### src/rtl/pc_update_if.sv
// rtl/pc_update_if.sv - next-PC request / PC status bundle for pc_update
//
// Purpose: carries the next-PC selection inputs and the registered PC status
// outputs between a pipeline controller (master) and pc_update (slave).
// Signals:
//   alu_result [15:0]  computed next-PC, must narrow cleanly to 6 bits
//   jump_addr  [5:0]   absolute jump target
//   pc_src     [1:0]   00 PC+1, 01 alu_result, 10 jump_addr, 11 hold
//   pc_write           update enable
//   stall              pipeline stall, overrides pc_write
//   trap_clear         leave the trap state
//   PC         [5:0]   current program counter
//   pc_prev    [5:0]   PC before the last accepted update
//   flush              one-cycle pulse after a redirect
//   range_err          high while trapped
interface pc_update_if;
  logic [15:0] alu_result;
  logic [5:0]  jump_addr;
  logic [1:0]  pc_src;
  logic        pc_write;
  logic        stall;
  logic        trap_clear;
  logic [5:0]  PC;
  logic [5:0]  pc_prev;
  logic        flush;
  logic        range_err;

  modport master (
    output alu_result, jump_addr, pc_src, pc_write, stall, trap_clear,
    input  PC, pc_prev, flush, range_err
  );

  modport slave (
    input  alu_result, jump_addr, pc_src, pc_write, stall, trap_clear,
    output PC, pc_prev, flush, range_err
  );
endinterface

### src/rtl/pc_update.sv
// rtl/pc_update.sv - 6-bit program counter update unit with redirect flush and range trap
//
// Purpose: holds the program counter and selects its next value from PC+1,
// a narrowed ALU result or an absolute jump. Redirects raise a one-cycle
// flush; an ALU target that does not fit in 6 signed bits traps the unit
// at TRAP_PC until trap_clear.
// Ports:
//   clock    single clock, all state changes on its rising edge
//   reset_n  synchronous active-low reset
//   bus      pc_update_if slave modport (request inputs, registered status)
module pc_update #(
  parameter logic [5:0] RESET_PC = 6'd0,
  parameter logic [5:0] TRAP_PC  = 6'd63
) (
  input logic         clock,
  input logic         reset_n,
  pc_update_if.slave  bus
);

  typedef enum logic [1:0] {
    ST_RUN   = 2'd0,
    ST_FLUSH = 2'd1,
    ST_TRAP  = 2'd2
  } state_t;

  state_t     state_q, state_d;
  logic [5:0] pc_q, pc_d;
  logic [5:0] pc_prev_q, pc_prev_d;
  logic       flush_q, flush_d;
  logic       range_err_q, range_err_d;

  logic accept;
  logic narrow_ok;

  // TRAP ignores every update; RUN and FLUSH behave identically here.
  assign accept = (state_q != ST_TRAP) && bus.pc_write && !bus.stall &&
                  (bus.pc_src != 2'b11);

  // The ALU target fits in 6 bits only if its upper bits are a pure
  // sign extension of bit 5.
  assign narrow_ok = (bus.alu_result[15:6] == {10{bus.alu_result[5]}});

  always_comb begin
    pc_d        = pc_q;
    pc_prev_d   = pc_prev_q;
    flush_d     = 1'b0;
    range_err_d = 1'b0;
    // FLUSH is a single cycle: without a new redirect it falls back to RUN.
    state_d     = ST_RUN;

    if (state_q == ST_TRAP) begin
      if (bus.trap_clear) begin
        state_d = ST_RUN;
      end else begin
        state_d     = ST_TRAP;
        range_err_d = 1'b1;
      end
    end else if (accept) begin
      pc_prev_d = pc_q;
      unique case (bus.pc_src)
        2'b00: begin
          pc_d = pc_q + 6'd1;
        end
        2'b01: begin
          if (narrow_ok) begin
            pc_d    = bus.alu_result[5:0];
            state_d = ST_FLUSH;
            flush_d = 1'b1;
          end else begin
            pc_d        = TRAP_PC;
            state_d     = ST_TRAP;
            range_err_d = 1'b1;
          end
        end
        2'b10: begin
          pc_d    = bus.jump_addr;
          state_d = ST_FLUSH;
          flush_d = 1'b1;
        end
        default: begin
          pc_d = pc_q;
        end
      endcase
    end
  end

  always_ff @(posedge clock) begin
    if (!reset_n) begin
      state_q     <= ST_RUN;
      pc_q        <= RESET_PC;
      pc_prev_q   <= RESET_PC;
      flush_q     <= 1'b0;
      range_err_q <= 1'b0;
    end else begin
      state_q     <= state_d;
      pc_q        <= pc_d;
      pc_prev_q   <= pc_prev_d;
      flush_q     <= flush_d;
      range_err_q <= range_err_d;
    end
  end

  assign bus.PC        = pc_q;
  assign bus.pc_prev   = pc_prev_q;
  assign bus.flush     = flush_q;
  assign bus.range_err = range_err_q;

endmodule

### src/flat_wrapper.sv
// flat-port wrapper written by rule: the top's interface ports become plain ports
module pc_update_flat 
#(
  parameter logic [5:0] RESET_PC = 6'd0,
  parameter logic [5:0] TRAP_PC  = 6'd63
)
  (clock, reset_n, bus_alu_result, bus_jump_addr, bus_pc_src, bus_pc_write, bus_stall, bus_trap_clear, bus_PC, bus_pc_prev, bus_flush, bus_range_err);
  pc_update_if bus_i ();
  input logic clock;
  input logic reset_n;
  input wire logic [$bits(bus_i.alu_result)-1:0] bus_alu_result;
  input wire logic [$bits(bus_i.jump_addr)-1:0] bus_jump_addr;
  input wire logic [$bits(bus_i.pc_src)-1:0] bus_pc_src;
  input wire logic [$bits(bus_i.pc_write)-1:0] bus_pc_write;
  input wire logic [$bits(bus_i.stall)-1:0] bus_stall;
  input wire logic [$bits(bus_i.trap_clear)-1:0] bus_trap_clear;
  output wire logic [$bits(bus_i.PC)-1:0] bus_PC;
  output wire logic [$bits(bus_i.pc_prev)-1:0] bus_pc_prev;
  output wire logic [$bits(bus_i.flush)-1:0] bus_flush;
  output wire logic [$bits(bus_i.range_err)-1:0] bus_range_err;
  assign bus_i.alu_result = bus_alu_result;
  assign bus_i.jump_addr = bus_jump_addr;
  assign bus_i.pc_src = bus_pc_src;
  assign bus_i.pc_write = bus_pc_write;
  assign bus_i.stall = bus_stall;
  assign bus_i.trap_clear = bus_trap_clear;
  assign bus_PC = bus_i.PC;
  assign bus_pc_prev = bus_i.pc_prev;
  assign bus_flush = bus_i.flush;
  assign bus_range_err = bus_i.range_err;
  pc_update #(.RESET_PC(RESET_PC), .TRAP_PC(TRAP_PC)) u_core (.clock(clock), .reset_n(reset_n), .bus(bus_i));
endmodule
### config.mk
export PLATFORM = asap7
export DESIGN_NAME = pc_update_flat
export DESIGN_NICKNAME = d
export VERILOG_FILES = /design/src/rtl/pc_update_if.sv /design/src/rtl/pc_update.sv /design/src/flat_wrapper.sv
export SDC_FILE = /design/constraint.sdc
export NUM_CORES = 1
export LEC_CHECK = 0
export BUFFER_PORTS_ARGS = -buffer_cell BUFx4_ASAP7_75t_R
export CORE_MARGIN = 1.5
export CORE_UTILIZATION = 30
export CORNER = TC
export DETAILED_ROUTE_END_ITERATION = 8
export PLACE_DENSITY = 0.57
export SLEW_MARGIN = 20
export SYNTH_ARGS = -nofsm -noshare
export SYNTH_HDL_FRONTEND = slang
export SYNTH_SLANG_ARGS = --single-unit
### constraint.sdc
# times in ps, capacitances in fF
create_clock -name clock -period 350 [get_ports clock]
set_input_delay 35 -clock clock [delete_from_list [all_inputs] [get_ports clock]]
set_output_delay 35 -clock clock [all_outputs]
set_load 5 [all_outputs]
==> results of run 1 <==
## logic make-up after synthesis
logic type | synth area share [%]
AOI/OAI and AO/OA | 35.46
xor gates and xnor gates | 1.171
buffers and inverters | 10.97
DFF | 29.82
and+or+nand+nor | 22.58
## critical path: stages (launching register included)
cell	delay, ps
DFFHQNx1	79
OR5x1	62
INVx1	12
AO32x1	24
OA21x2	21
OA21x2	20
## synthesized netlist by cell type
master	instances
AND2x2	7
AND2x4	1
AND3x1	7
AND4x1	2
AND5x1	1
AO21x1	10
AO32x1	3
AOI21x1	1
BUFx12f	1
BUFx2	1
BUFx3	1
BUFx6f	1
DFFHQNx1	14
INVx1	18
INVx3	2
NAND2x1	1
NAND2x2	1
NOR2x1	3
NOR3x1	2
OA211x2	12
OA21x2	11
OA31x2	4
OAI21x1	1
OR3x1	3
OR4x1	2
OR5x1	1
XNOR2x2	1
## worst paths after layout
| path | to | slack [ps] |
|---|---|---|
| worst max-delay path | u_core.bus.PC[5] | 123 |
| worst min-delay path | u_core.bus.range_err | 26 |
| worst max register to register | u_core.bus.PC[5] | 123 |
| worst min register to register | u_core.bus.pc_prev[5] | 84 |
## final cells by class
class                      instances  area [um2]
fill                             234       24.25
multi-input combinational         74       8.106
timing repair buffer              42       4.287
sequential                        14       4.082
tap                               48       1.400
inverter                          20      0.9331
clock buffer                       4      0.3353
## layout by cell type (no fill, tap or decap), drive strengths merged
cell type and count:
AND2 8, AND3 7, AND4 2, AND5 1, AO21 10, AO32 3, AOI21 1, BUF 46
DFFHQN 14, INV 20, NAND2 2, NOR2 3, NOR3 2, OA21 11, OA211 12, OA31 4
OAI21 1, OR3 3, OR4 2, OR5 1, XNOR2 1
## through the flow
step / area (um2) / setup WS (ps) / power, W / utilization (%) / hold slack [ps]
2_1_floorplan: 13.69 / 118.7 / 0.00007885 / - / 52.54
3_3_place_gp: 18.81 / 100.8 / 0.00009323 / 43.35 / 76.22
3_5_place_dp: 18.81 / 99.02 / 0.00009344 / 43.35 / 75.76
4_1_cts: 19.14 / 122.2 / 0.0001214 / 44.12 / 25.62
5_1_grt: 19.14 / 115.1 / 0.0001244 / 44.12 / 24.95
6_report: 19.14 / 123.3 / 0.0001207 / 44.12 / 25.67
## state kept, by name (all words and copies together), names as in the netlist
register and flops:
u_core.bus.range_err 1, u_core.bus.pc_prev 6, u_core.state_q 1, u_core.bus.PC 6
## power breakdown
| part | leakage (nW) | internal [W] | switching (W) | total [W] |
|---|---|---|---|---|
| Clock | 0.341 | 0.0000140 | 0.0000155 | 0.0000296 |
| Sequential | 3.12 | 0.0000507 | 0.00000214 | 0.0000528 |
| Combinational | 14.8 | 0.0000214 | 0.0000169 | 0.0000383 |
| Total | 18.3 | 0.0000861 | 0.0000346 | 0.000121 |
## metal layers
| metal | global-route usage [%] | up-vias | wire length, um |
|---|---|---|---|
| M1 | - | 485 | - |
| M2 | 9.276 | 608 | 135 |
| M3 | 7.466 | 92 | 137 |
| M4 | 2.892 | 16 | 47 |
| M5 | 2.213 | 2 | 18 |
| M6 | 0 | 0 | 0 |
| M7 | 0 | - | 0 |
==> results.txt, run 1 <==
layout cell share with drive strength beyond 1 -> 55.19%
drt pass-1 iters -> 2
max-slew violations -> 0
vias per inst -> 5.955
max-cap viol count -> 0
number of synthesized register bits -> 14
# diodes -> 0
Starting Density -> 31.55%
synth warn -> 1
Die Wd -> 9.755 um
Avg Cell Area, Syn -> 0.1222 um2
RSZ-0062 raised after global routing -> false
CTS max path bufs -> 2
Post CTS Setup Buffer Count -> 0
die area -> 95.16 um2
per-cell routed wire length -> 1.683 um
via count -> 1203
unique cell type count in the Yosys netlist -> 27
setup TNS -> 0 ps
Min-Delay Path Depth -> 2
origin of the worst setup path -> u_core.bus.PC[0]
Iter 0 DRT Violations -> 14
Fin Clk Skew -> 3.409 ps
endpoints failing setup -> 0
P&R area growth vs syn -> 39.83%
Reg2Reg Depth -> 5
Worst setup SP type -> flop
dpl cells -> 198
GRT Total Usage -> 4.429%
Sink Count -> 14
CP Class -> reg2reg
status -> complete, no violations
fin cells -> 202
CTS H-tree lvls -> 1
syn_nets -> 141
fin crit period -> 226.7 ps
final hold vios -> 0
period utilisation layout -> 64.76%
CTS Root Cell -> BUFx2
reg-to-reg critical path startpoint -> u_core.bus.PC[0]
cts bufs inserted -> 3
Resized cells post-CTS -> 0
fmax -> 4.412 GHz
Arrival @ worst endpoint -> 260 ps
Clock transition at path regs -> 25 ps
final wirelength -> 340 um
PwrDens -> 6305 nW/um2
vias in the first global route -> 1116
Min-Delay Path Class -> in2reg
antenna viol nets, final -> 0
CTS Hold Buffers Added -> 0
RePlAce Congestion -> 0.4873
largest net degree at the start of global routing -> 15
fin nets -> 184
synth top area cells -> DFFHQNx1, OA211x2, OA21x2, AO21x1, OA31x2
nature of the critical path endpoint -> flop
Critical Path RT -> 384 ps
# IOs -> 43
cells after synthesis -> 112
cell accounting for the most synthesized area -> DFFHQNx1
share of the synthesized area in the top cell type -> 29.82%
core area -> 43.39 um2
IO Port Bufs -> 42
Worst-Margin Slew -> 79.94 ps
die height -> 9.755 um
DP Wirelength -> 293.7 um
gr ovfl total -> 0
Clock Latency Late Sink -> 43 ps
VDD IR-drop max -> 1.053 mV
first-pass GRT wire length -> 548 um
static leakage -> 18.26 nW
relative slew slack -> 75.02%
maximum fanout along the worst path -> 8
drt drc -> 0
mapped cell area -> 13.69 um2
CTS tree -> done
hold_sp -> reset_n
FP Rows -> 24
Seq/Total Area, Yosys -> 29.82%
(Power assumes the default switching activity.)
==> run 2: changes to the inputs <==
==> constraint.sdc (replaced) <==
# times in ps, capacitances in fF
create_clock -name clock -period 213 [get_ports clock]
set_input_delay 21.3 -clock clock [delete_from_list [all_inputs] [get_ports clock]]
set_output_delay 21.3 -clock clock [all_outputs]
set_load 5 [all_outputs]
==> run 2 against run 1 <==
Net effect: the flow now finishes with violations (negative setup slack); final area increased by 10%; via count increased by 4.9%; utilization increased by 4.5 points; die area unchanged; worst setup slack got worse by 130 ps; power increased by 74%; clock skew decreased by 0.32 ps; critical path type unchanged.
==> results.txt, run 2 (synthesized netlist as in run 1, its figures left out) <==
status -> finished with violations
violated checks -> negative setup slack
die area -> 95.16 um2 (unchanged)
drt pass-1 iters -> 2 (unchanged)
fmax -> 4.616 GHz (+4.6%)
Starting Density -> 31.55% (unchanged)
period utilisation layout -> 101.7% (+37 points)
commonest non-fill, non-tap cell in the layout -> BUFx4
Die Wd -> 9.755 um (unchanged)
VDD IR-drop max -> 2.337 mV (+120%)
fin util -> 48.59% (+4.5 points)
max-slew violations -> 0 (unchanged)
CP Class -> reg2reg
Arrival @ worst endpoint -> 249 ps (-12 ps)
largest net degree at the start of global routing -> 15 (unchanged)
endpoints failing setup -> 1 (+1)
most frequent cells in the layout -> BUFx4, INVx1, BUFx3
combinational share of power -> 36.0% (+4.3 points)
Fin Clk Skew -> 3.090 ps (-0.3182 ps)
FP Rows -> 24 (unchanged)
static leakage -> 21.80 nW (+19%)
CTS tree -> done
switch share -> 28.53% (-0.16 points)
via count -> 1262 (+4.9%)
nature of the critical path endpoint -> flop
CTS Hold Buffers Added -> 0 (unchanged)
Min-Delay Path Depth -> 2 (unchanged)
final wirelength -> 373 um (+9.7%)
reg-to-reg critical path startpoint -> u_core.bus.PC[0]
Fin Hold WS -> 13.05 ps (-12.63 ps)
NetSw -> 0.00005987 W (+73%)
M4 usage -> 2.137% (-0.75 points)
r2r setup slk -> -4 ps (-127 ps)
first-pass GRT wire length -> 603 um (+10%)
vias per inst -> 5.710 (-4.1%)
GR Util M2 -> 9.571% (+0.30 points)
antenna viol nets, final -> 0 (unchanged)
DP Wirelength -> 320.2 um (+9.0%)
GR Util M3 -> 9.740% (+2.3 points)
area of the multi-input gates -> 8.223 um2 (+1.4%)
fin crit period -> 216.6 ps (-10.03 ps)
Clock power frac -> 23.3% (-1.2 points)
# diodes -> 0 (unchanged)
Worst setup SP type -> flop
PwrDens -> 9955 nW/um2 (+58%)
vias in the first global route -> 1249 (+12%)
Reg2Reg Depth -> 6 (+1)
fin nets -> 203 (+10%)
core area -> 43.39 um2 (unchanged)
hold_sp -> reset_n
GRT Total Usage -> 4.817% (+0.39 points)
worst reg2reg endpoint -> u_core.bus.PC[3]
# IOs -> 43 (unchanged)
worst hold path endpoint -> u_core.bus.range_err
max-cap viol count -> 0 (unchanged)
Int Power -> 0.0001500 W (+74%)
IO Port Bufs -> 42 (unchanged)
Critical Path RT -> 245 ps (-139 ps)
CTS H-tree lvls -> 1 (unchanged)
layout cell share with drive strength beyond 1 -> 61.27% (+6.1 points)
P&R area growth vs syn -> 53.99%
dpl cells -> 213 (+7.6%)
Iter 0 DRT Violations -> 22 (+8)
relative slew slack -> 78.09% (+3.1 points)
cts bufs inserted -> 3 (unchanged)
die height -> 9.755 um (unchanged)
gr ovfl total -> 0 (unchanged)
Place WS -> 1.148 ps (-97.88 ps)
CTS Root Cell -> BUFx2
CTS max path bufs -> 2 (unchanged)
sequential share of power -> 40.7% (-3.1 points)
final worst setup slack -> -3.621 ps (-127.0 ps)
Clock Latency Late Sink -> 42 ps (about the same)
Worst-Margin Slew -> 70.12 ps (-9.818 ps)
per-cell routed wire length -> 1.688 um (+0.27%)
total power -> 0.0002099 W (+74%)
RSZ-0062 raised after global routing -> true
GRT Max-Usage Layer -> M3
final hold vios -> 0 (unchanged)
Sink Count -> 14 (unchanged)
maximum fanout along the worst path -> 3 (-5)
drt drc -> 0 (unchanged)
RePlAce Congestion -> 0.4969 (+2.0%)
Min-Delay Path Class -> in2reg
register area -> 4.082 um2 (unchanged)
fin cells -> 221 (+9.4%)
Clock transition at path regs -> 26 ps (about the same)
fillers -> 248 (+6.0%)
run 2: how the worst max path moves through the flow:
stage / start / to / slack [ps] / depth (start not counted)
3_3_place_gp: bus_stall / u_core.bus.PC[0] / 3 / 6
4_1_cts: u_core.bus.PC[0] / u_core.bus.PC[3] / -3 / 6
6_report: u_core.bus.PC[0] / u_core.bus.PC[3] / -4 / 6
2_1_floorplan: u_core.bus.range_err / u_core.bus.PC[2] / -1 / 6
3_5_place_dp: bus_stall / u_core.bus.PC[2] / 1 / 6
5_1_grt: u_core.bus.PC[0] / u_core.bus.PC[3] / -11 / 6
run 2: area by class of cell:
| cell class | instances | share of cell area, % |
|---|---|---|
| Tap cell | 48 | 6.639 |
| Timing Repair Buffer | 61 | 28.91 |
| Sequential cell | 14 | 19.36 |
| Inverter | 20 | 4.495 |
| Clock buffer | 4 | 1.591 |
| Multi-Input combinational cell | 74 | 39.00 |
run 2: critical path, stage by stage (launching register included):
cell and delay (ps):
DFFHQNx1 63, BUFx3 26, OR3x1 34, INVx1 11, AO32x1 25, AND2x2 22, OA31x2 24
run 2: power groups by stage:
stage / Clock [W] / Sequential, W / Combinational [W]
global route: 0.0000507 / 0.0000857 / 0.0000786
detailed placement: 0 / 0.0000890 / 0.0000727
floorplan: 0 / 0.0000896 / 0.0000403
finish: 0.0000489 / 0.0000855 / 0.0000755
CTS: 0.0000486 / 0.0000856 / 0.0000753
global placement: 0 / 0.0000890 / 0.0000719
run 2: what timing repair did:
action | in CTS | in global routing
gates resized for setup | 2 | 1
pin swaps | 4 | 1
endpoints found under the setup margin | 1 | 5
setup buffers | 3 | 1
run 2: through the flow:
| stage | instance area, um2 | TNS (ps) |
|---|---|---|
| 2_1_floorplan | 13.82 | -4.079 |
| 3_3_place_gp | 20.31 | 0 |
| 3_5_place_dp | 20.31 | 0 |
| 4_1_cts | 20.98 | -3.227 |
| 5_1_grt | 21.08 | -21.82 |
| 6_report | 21.08 | -3.621 |
run 2: per-layer routing:
| metal | routed length (um) | share of wire (%) |
|---|---|---|
| M7 | 0 | 0 |
| M6 | 0 | 0 |
| M5 | 15 | 4.0 |
| M4 | 36 | 9.7 |
| M3 | 174 | 47 |
| M2 | 147 | 39 |
==> run 3: changes to the inputs <==
--- a/config.mk
+++ b/config.mk
@@ -10,6 +10,7 @@
 export CORE_UTILIZATION = 30
 export CORNER = TC
 export DETAILED_ROUTE_END_ITERATION = 8
+export GPL_TIMING_DRIVEN = 0
 export PLACE_DENSITY = 0.57
 export SLEW_MARGIN = 20
 export SYNTH_ARGS = -nofsm -noshare
==> run 3 against run 2 <==
Net effect: the flow now finishes without violations; final area is 1.0% lower; sequential cell count stayed put; global-route usage is 0.17 points lower; via count is 3.9% lower; sequential share of layout area is 0.27 points higher; fmax is 2.4% higher; count of clock-buffer cells in the layout is 1 lower; clock power is 21% lower; utilization is 0.50 points lower; critical path type unchanged; largest cell class unchanged.
==> results.txt, run 3 (synthesized netlist as in run 1, its figures left out) <==
die area -> 95.16 um2 (unchanged)
relative slew slack -> 82.69% (+4.6 points)
cts bufs inserted -> 3 (unchanged)
max incr delay on CP -> 63 ps (about the same)
hold_sp -> bus_trap_clear
P&R area growth vs syn -> 52.39%
VDD IR-drop max -> 2.256 mV (-3.5%)
CTS Root Cell -> BUFx2
vias per inst -> 5.590 (-2.1%)
die height -> 9.755 um (unchanged)
vias in the first global route -> 1146 (-8.2%)
Starting Density -> 31.55% (unchanged)
Design Area, Final -> 20.86 um2 (-1.0%)
CP max-delay cell -> DFFHQNx1
core area -> 43.39 um2 (unchanged)
most frequent cells in the layout -> BUFx4, INVx1, DFFHQNx1
total power -> 0.0001979 W (-5.7%)
DP Wirelength -> 287.7 um (-10%)
largest net degree at the start of global routing -> 11 (-4)
Clock Latency Late Sink -> 42 ps (about the same)
worst hold path endpoint -> u_core.bus.range_err
Iter 0 DRT Violations -> 23 (+4.5%)
fin crit period -> 211.4 ps (-5.172 ps)
FP Rows -> 24 (unchanged)
endpoints failing setup -> 0 (-1)
Sink Count -> 14 (unchanged)
CTS max path bufs -> 2 (unchanged)
status -> complete, no violations
register area -> 4.097 um2 (+0.36%)
Critical Path RT -> 243 ps (-2 ps)
worst path bufs/invs -> 1 (-1)
Min-Delay Path Depth -> 3 (+1)
Fin Hold WS -> 14.55 ps (+1.502 ps)
period utilisation layout -> 99.27% (-2.4 points)
M3 Wirelength -> 155 um (-11%)
worst reg2reg endpoint -> u_core.bus.PC[5]
RSZ-0062 raised after global routing -> true
dpl cells -> 202 (-5.2%)
antenna viol nets, final -> 0 (unchanged)
GRT Total Usage -> 4.648% (-0.17 points)
Fin Clk Skew -> 3.144 ps (+0.05345 ps)
RePlAce Congestion -> 0.4916 (-1.1%)
fin cells -> 217 (-1.8%)
# diodes -> 0 (unchanged)
Worst setup SP type -> flop
M4 wire length -> 38 um (+5.6%)
CTS H-tree lvls -> 1 (unchanged)
Place WS -> -25.63 ps (-26.78 ps)
first-pass GRT wire length -> 572 um (-5.1%)
CTS Hold Buffers Added -> 0 (unchanged)
delay-heaviest family, CP -> compound AO/OA/AOI/OAI gates
final hold vios -> 0 (unchanged)
DP Area -> 19.51 um2 (-3.9%)
fmax -> 4.729 GHz (+2.4%)
Worst-Margin Slew -> 55.38 ps (-14.74 ps)
critical path's most frequent cell -> OA21x2
PwrDens -> 9483 nW/um2 (-4.7%)
worst-path cell chain -> OR5x1 -> INVx1 -> AO32x1 -> OA21x2 -> OA21x2
fin nets -> 200 (-1.5%)
fillers -> 244 (-1.6%)
via count -> 1213 (-3.9%)
Arrival @ worst endpoint -> 242 ps (-7 ps)
maximum fanout along the worst path -> 4 (+1)
per-cell routed wire length -> 1.691 um (+0.21%)
max-cap viol count -> 0 (unchanged)
WL M2 -> 156 um (+6.1%)
final wirelength -> 367 um (-1.6%)
Clock transition at path regs -> 25 ps (about the same)
commonest non-fill, non-tap cell in the layout -> BUFx4
CTS tree -> done
Reg2Reg Depth -> 5 (-1)
# IOs -> 43 (unchanged)
gr ovfl total -> 0 (unchanged)
drt pass-1 iters -> 2 (unchanged)
CP Class -> reg2reg
r2r setup slk -> 2 ps (+5 ps)
area of the multi-input gates -> 8.369 um2 (+1.8%)
nature of the critical path endpoint -> flop
drt drc -> 0 (unchanged)
final worst setup slack -> 1.551 ps (+5.172 ps)
Min-Delay Path Class -> in2reg
Die Wd -> 9.755 um (unchanged)
layout cell share with drive strength beyond 1 -> 60.95% (-0.32 points)
static leakage -> 21.59 nW (-0.99%)
max-slew violations -> 0 (unchanged)
reg-to-reg critical path startpoint -> u_core.bus.PC[2]
IO Port Bufs -> 42 (unchanged)
==> run 3: worst min-delay path, stage by stage <==
cell and delay, ps:
BUFx4 19, NOR2x1 9, OA21x2 22
==> run 3: worst max-delay path by stage <==
stage	startpoint	to	cells past startpoint
2_1_floorplan	u_core.bus.range_err	u_core.bus.PC[2]	6
3_3_place_gp	bus_pc_src[0]	u_core.bus.PC[0]	8
3_5_place_dp	bus_pc_src[0]	u_core.bus.PC[0]	8
4_1_cts	u_core.bus.PC[0]	u_core.bus.PC[5]	5
5_1_grt	u_core.bus.PC[1]	u_core.bus.PC[5]	5
6_report	u_core.bus.PC[2]	u_core.bus.PC[5]	5
==> run 3: metal layers <==
layer  up-vias  GRT usage (%)  part of all wire, %
M2         619          10.19                   43
M4          16          2.431                   10
M5           0          2.256                  4.6
M6           0              0                    0
M3          61          7.946                   42
M7           -              0                    0
M1         517              -                    -
==> run 3: metrics by stage <==
| stage | TNS, ps | util (%) |
|---|---|---|
| final | 0 | 48.08 |
| after global routing | -3.872 | 48.08 |
| after detailed placement | -114.3 | 44.96 |
| after CTS | -0.8889 | 46.51 |
| after floorplan | -4.079 | - |
| after global placement | -116.7 | 44.96 |
==> run 3: power breakdown <==
group / switching (W) / internal, W
Sequential: 0.00000258 / 0.0000834
Clock: 0.0000237 / 0.0000146
Combinational: 0.0000312 / 0.0000423
Total: 0.0000575 / 0.000140
==> run 3: area by class of cell <==
type | count | share of cell area [%]
tap | 48 | 6.709
buffer | 4 | 2.725
clock buffer | 3 | 1.048
multi-input combinational | 75 | 40.11
sequential | 14 | 19.64
timing repair buffer | 53 | 25.23
inverter | 20 | 4.542
==> run 3: repair_timing <==
item                                    in CTS  in global routing
pin swaps                                    2                  2
cloned                                       0                  1
hold endpoints to repair                     0                  0
setup buffers                                5                  6
gates resized for setup                      1                  2
endpoints found under the setup margin       3                  6
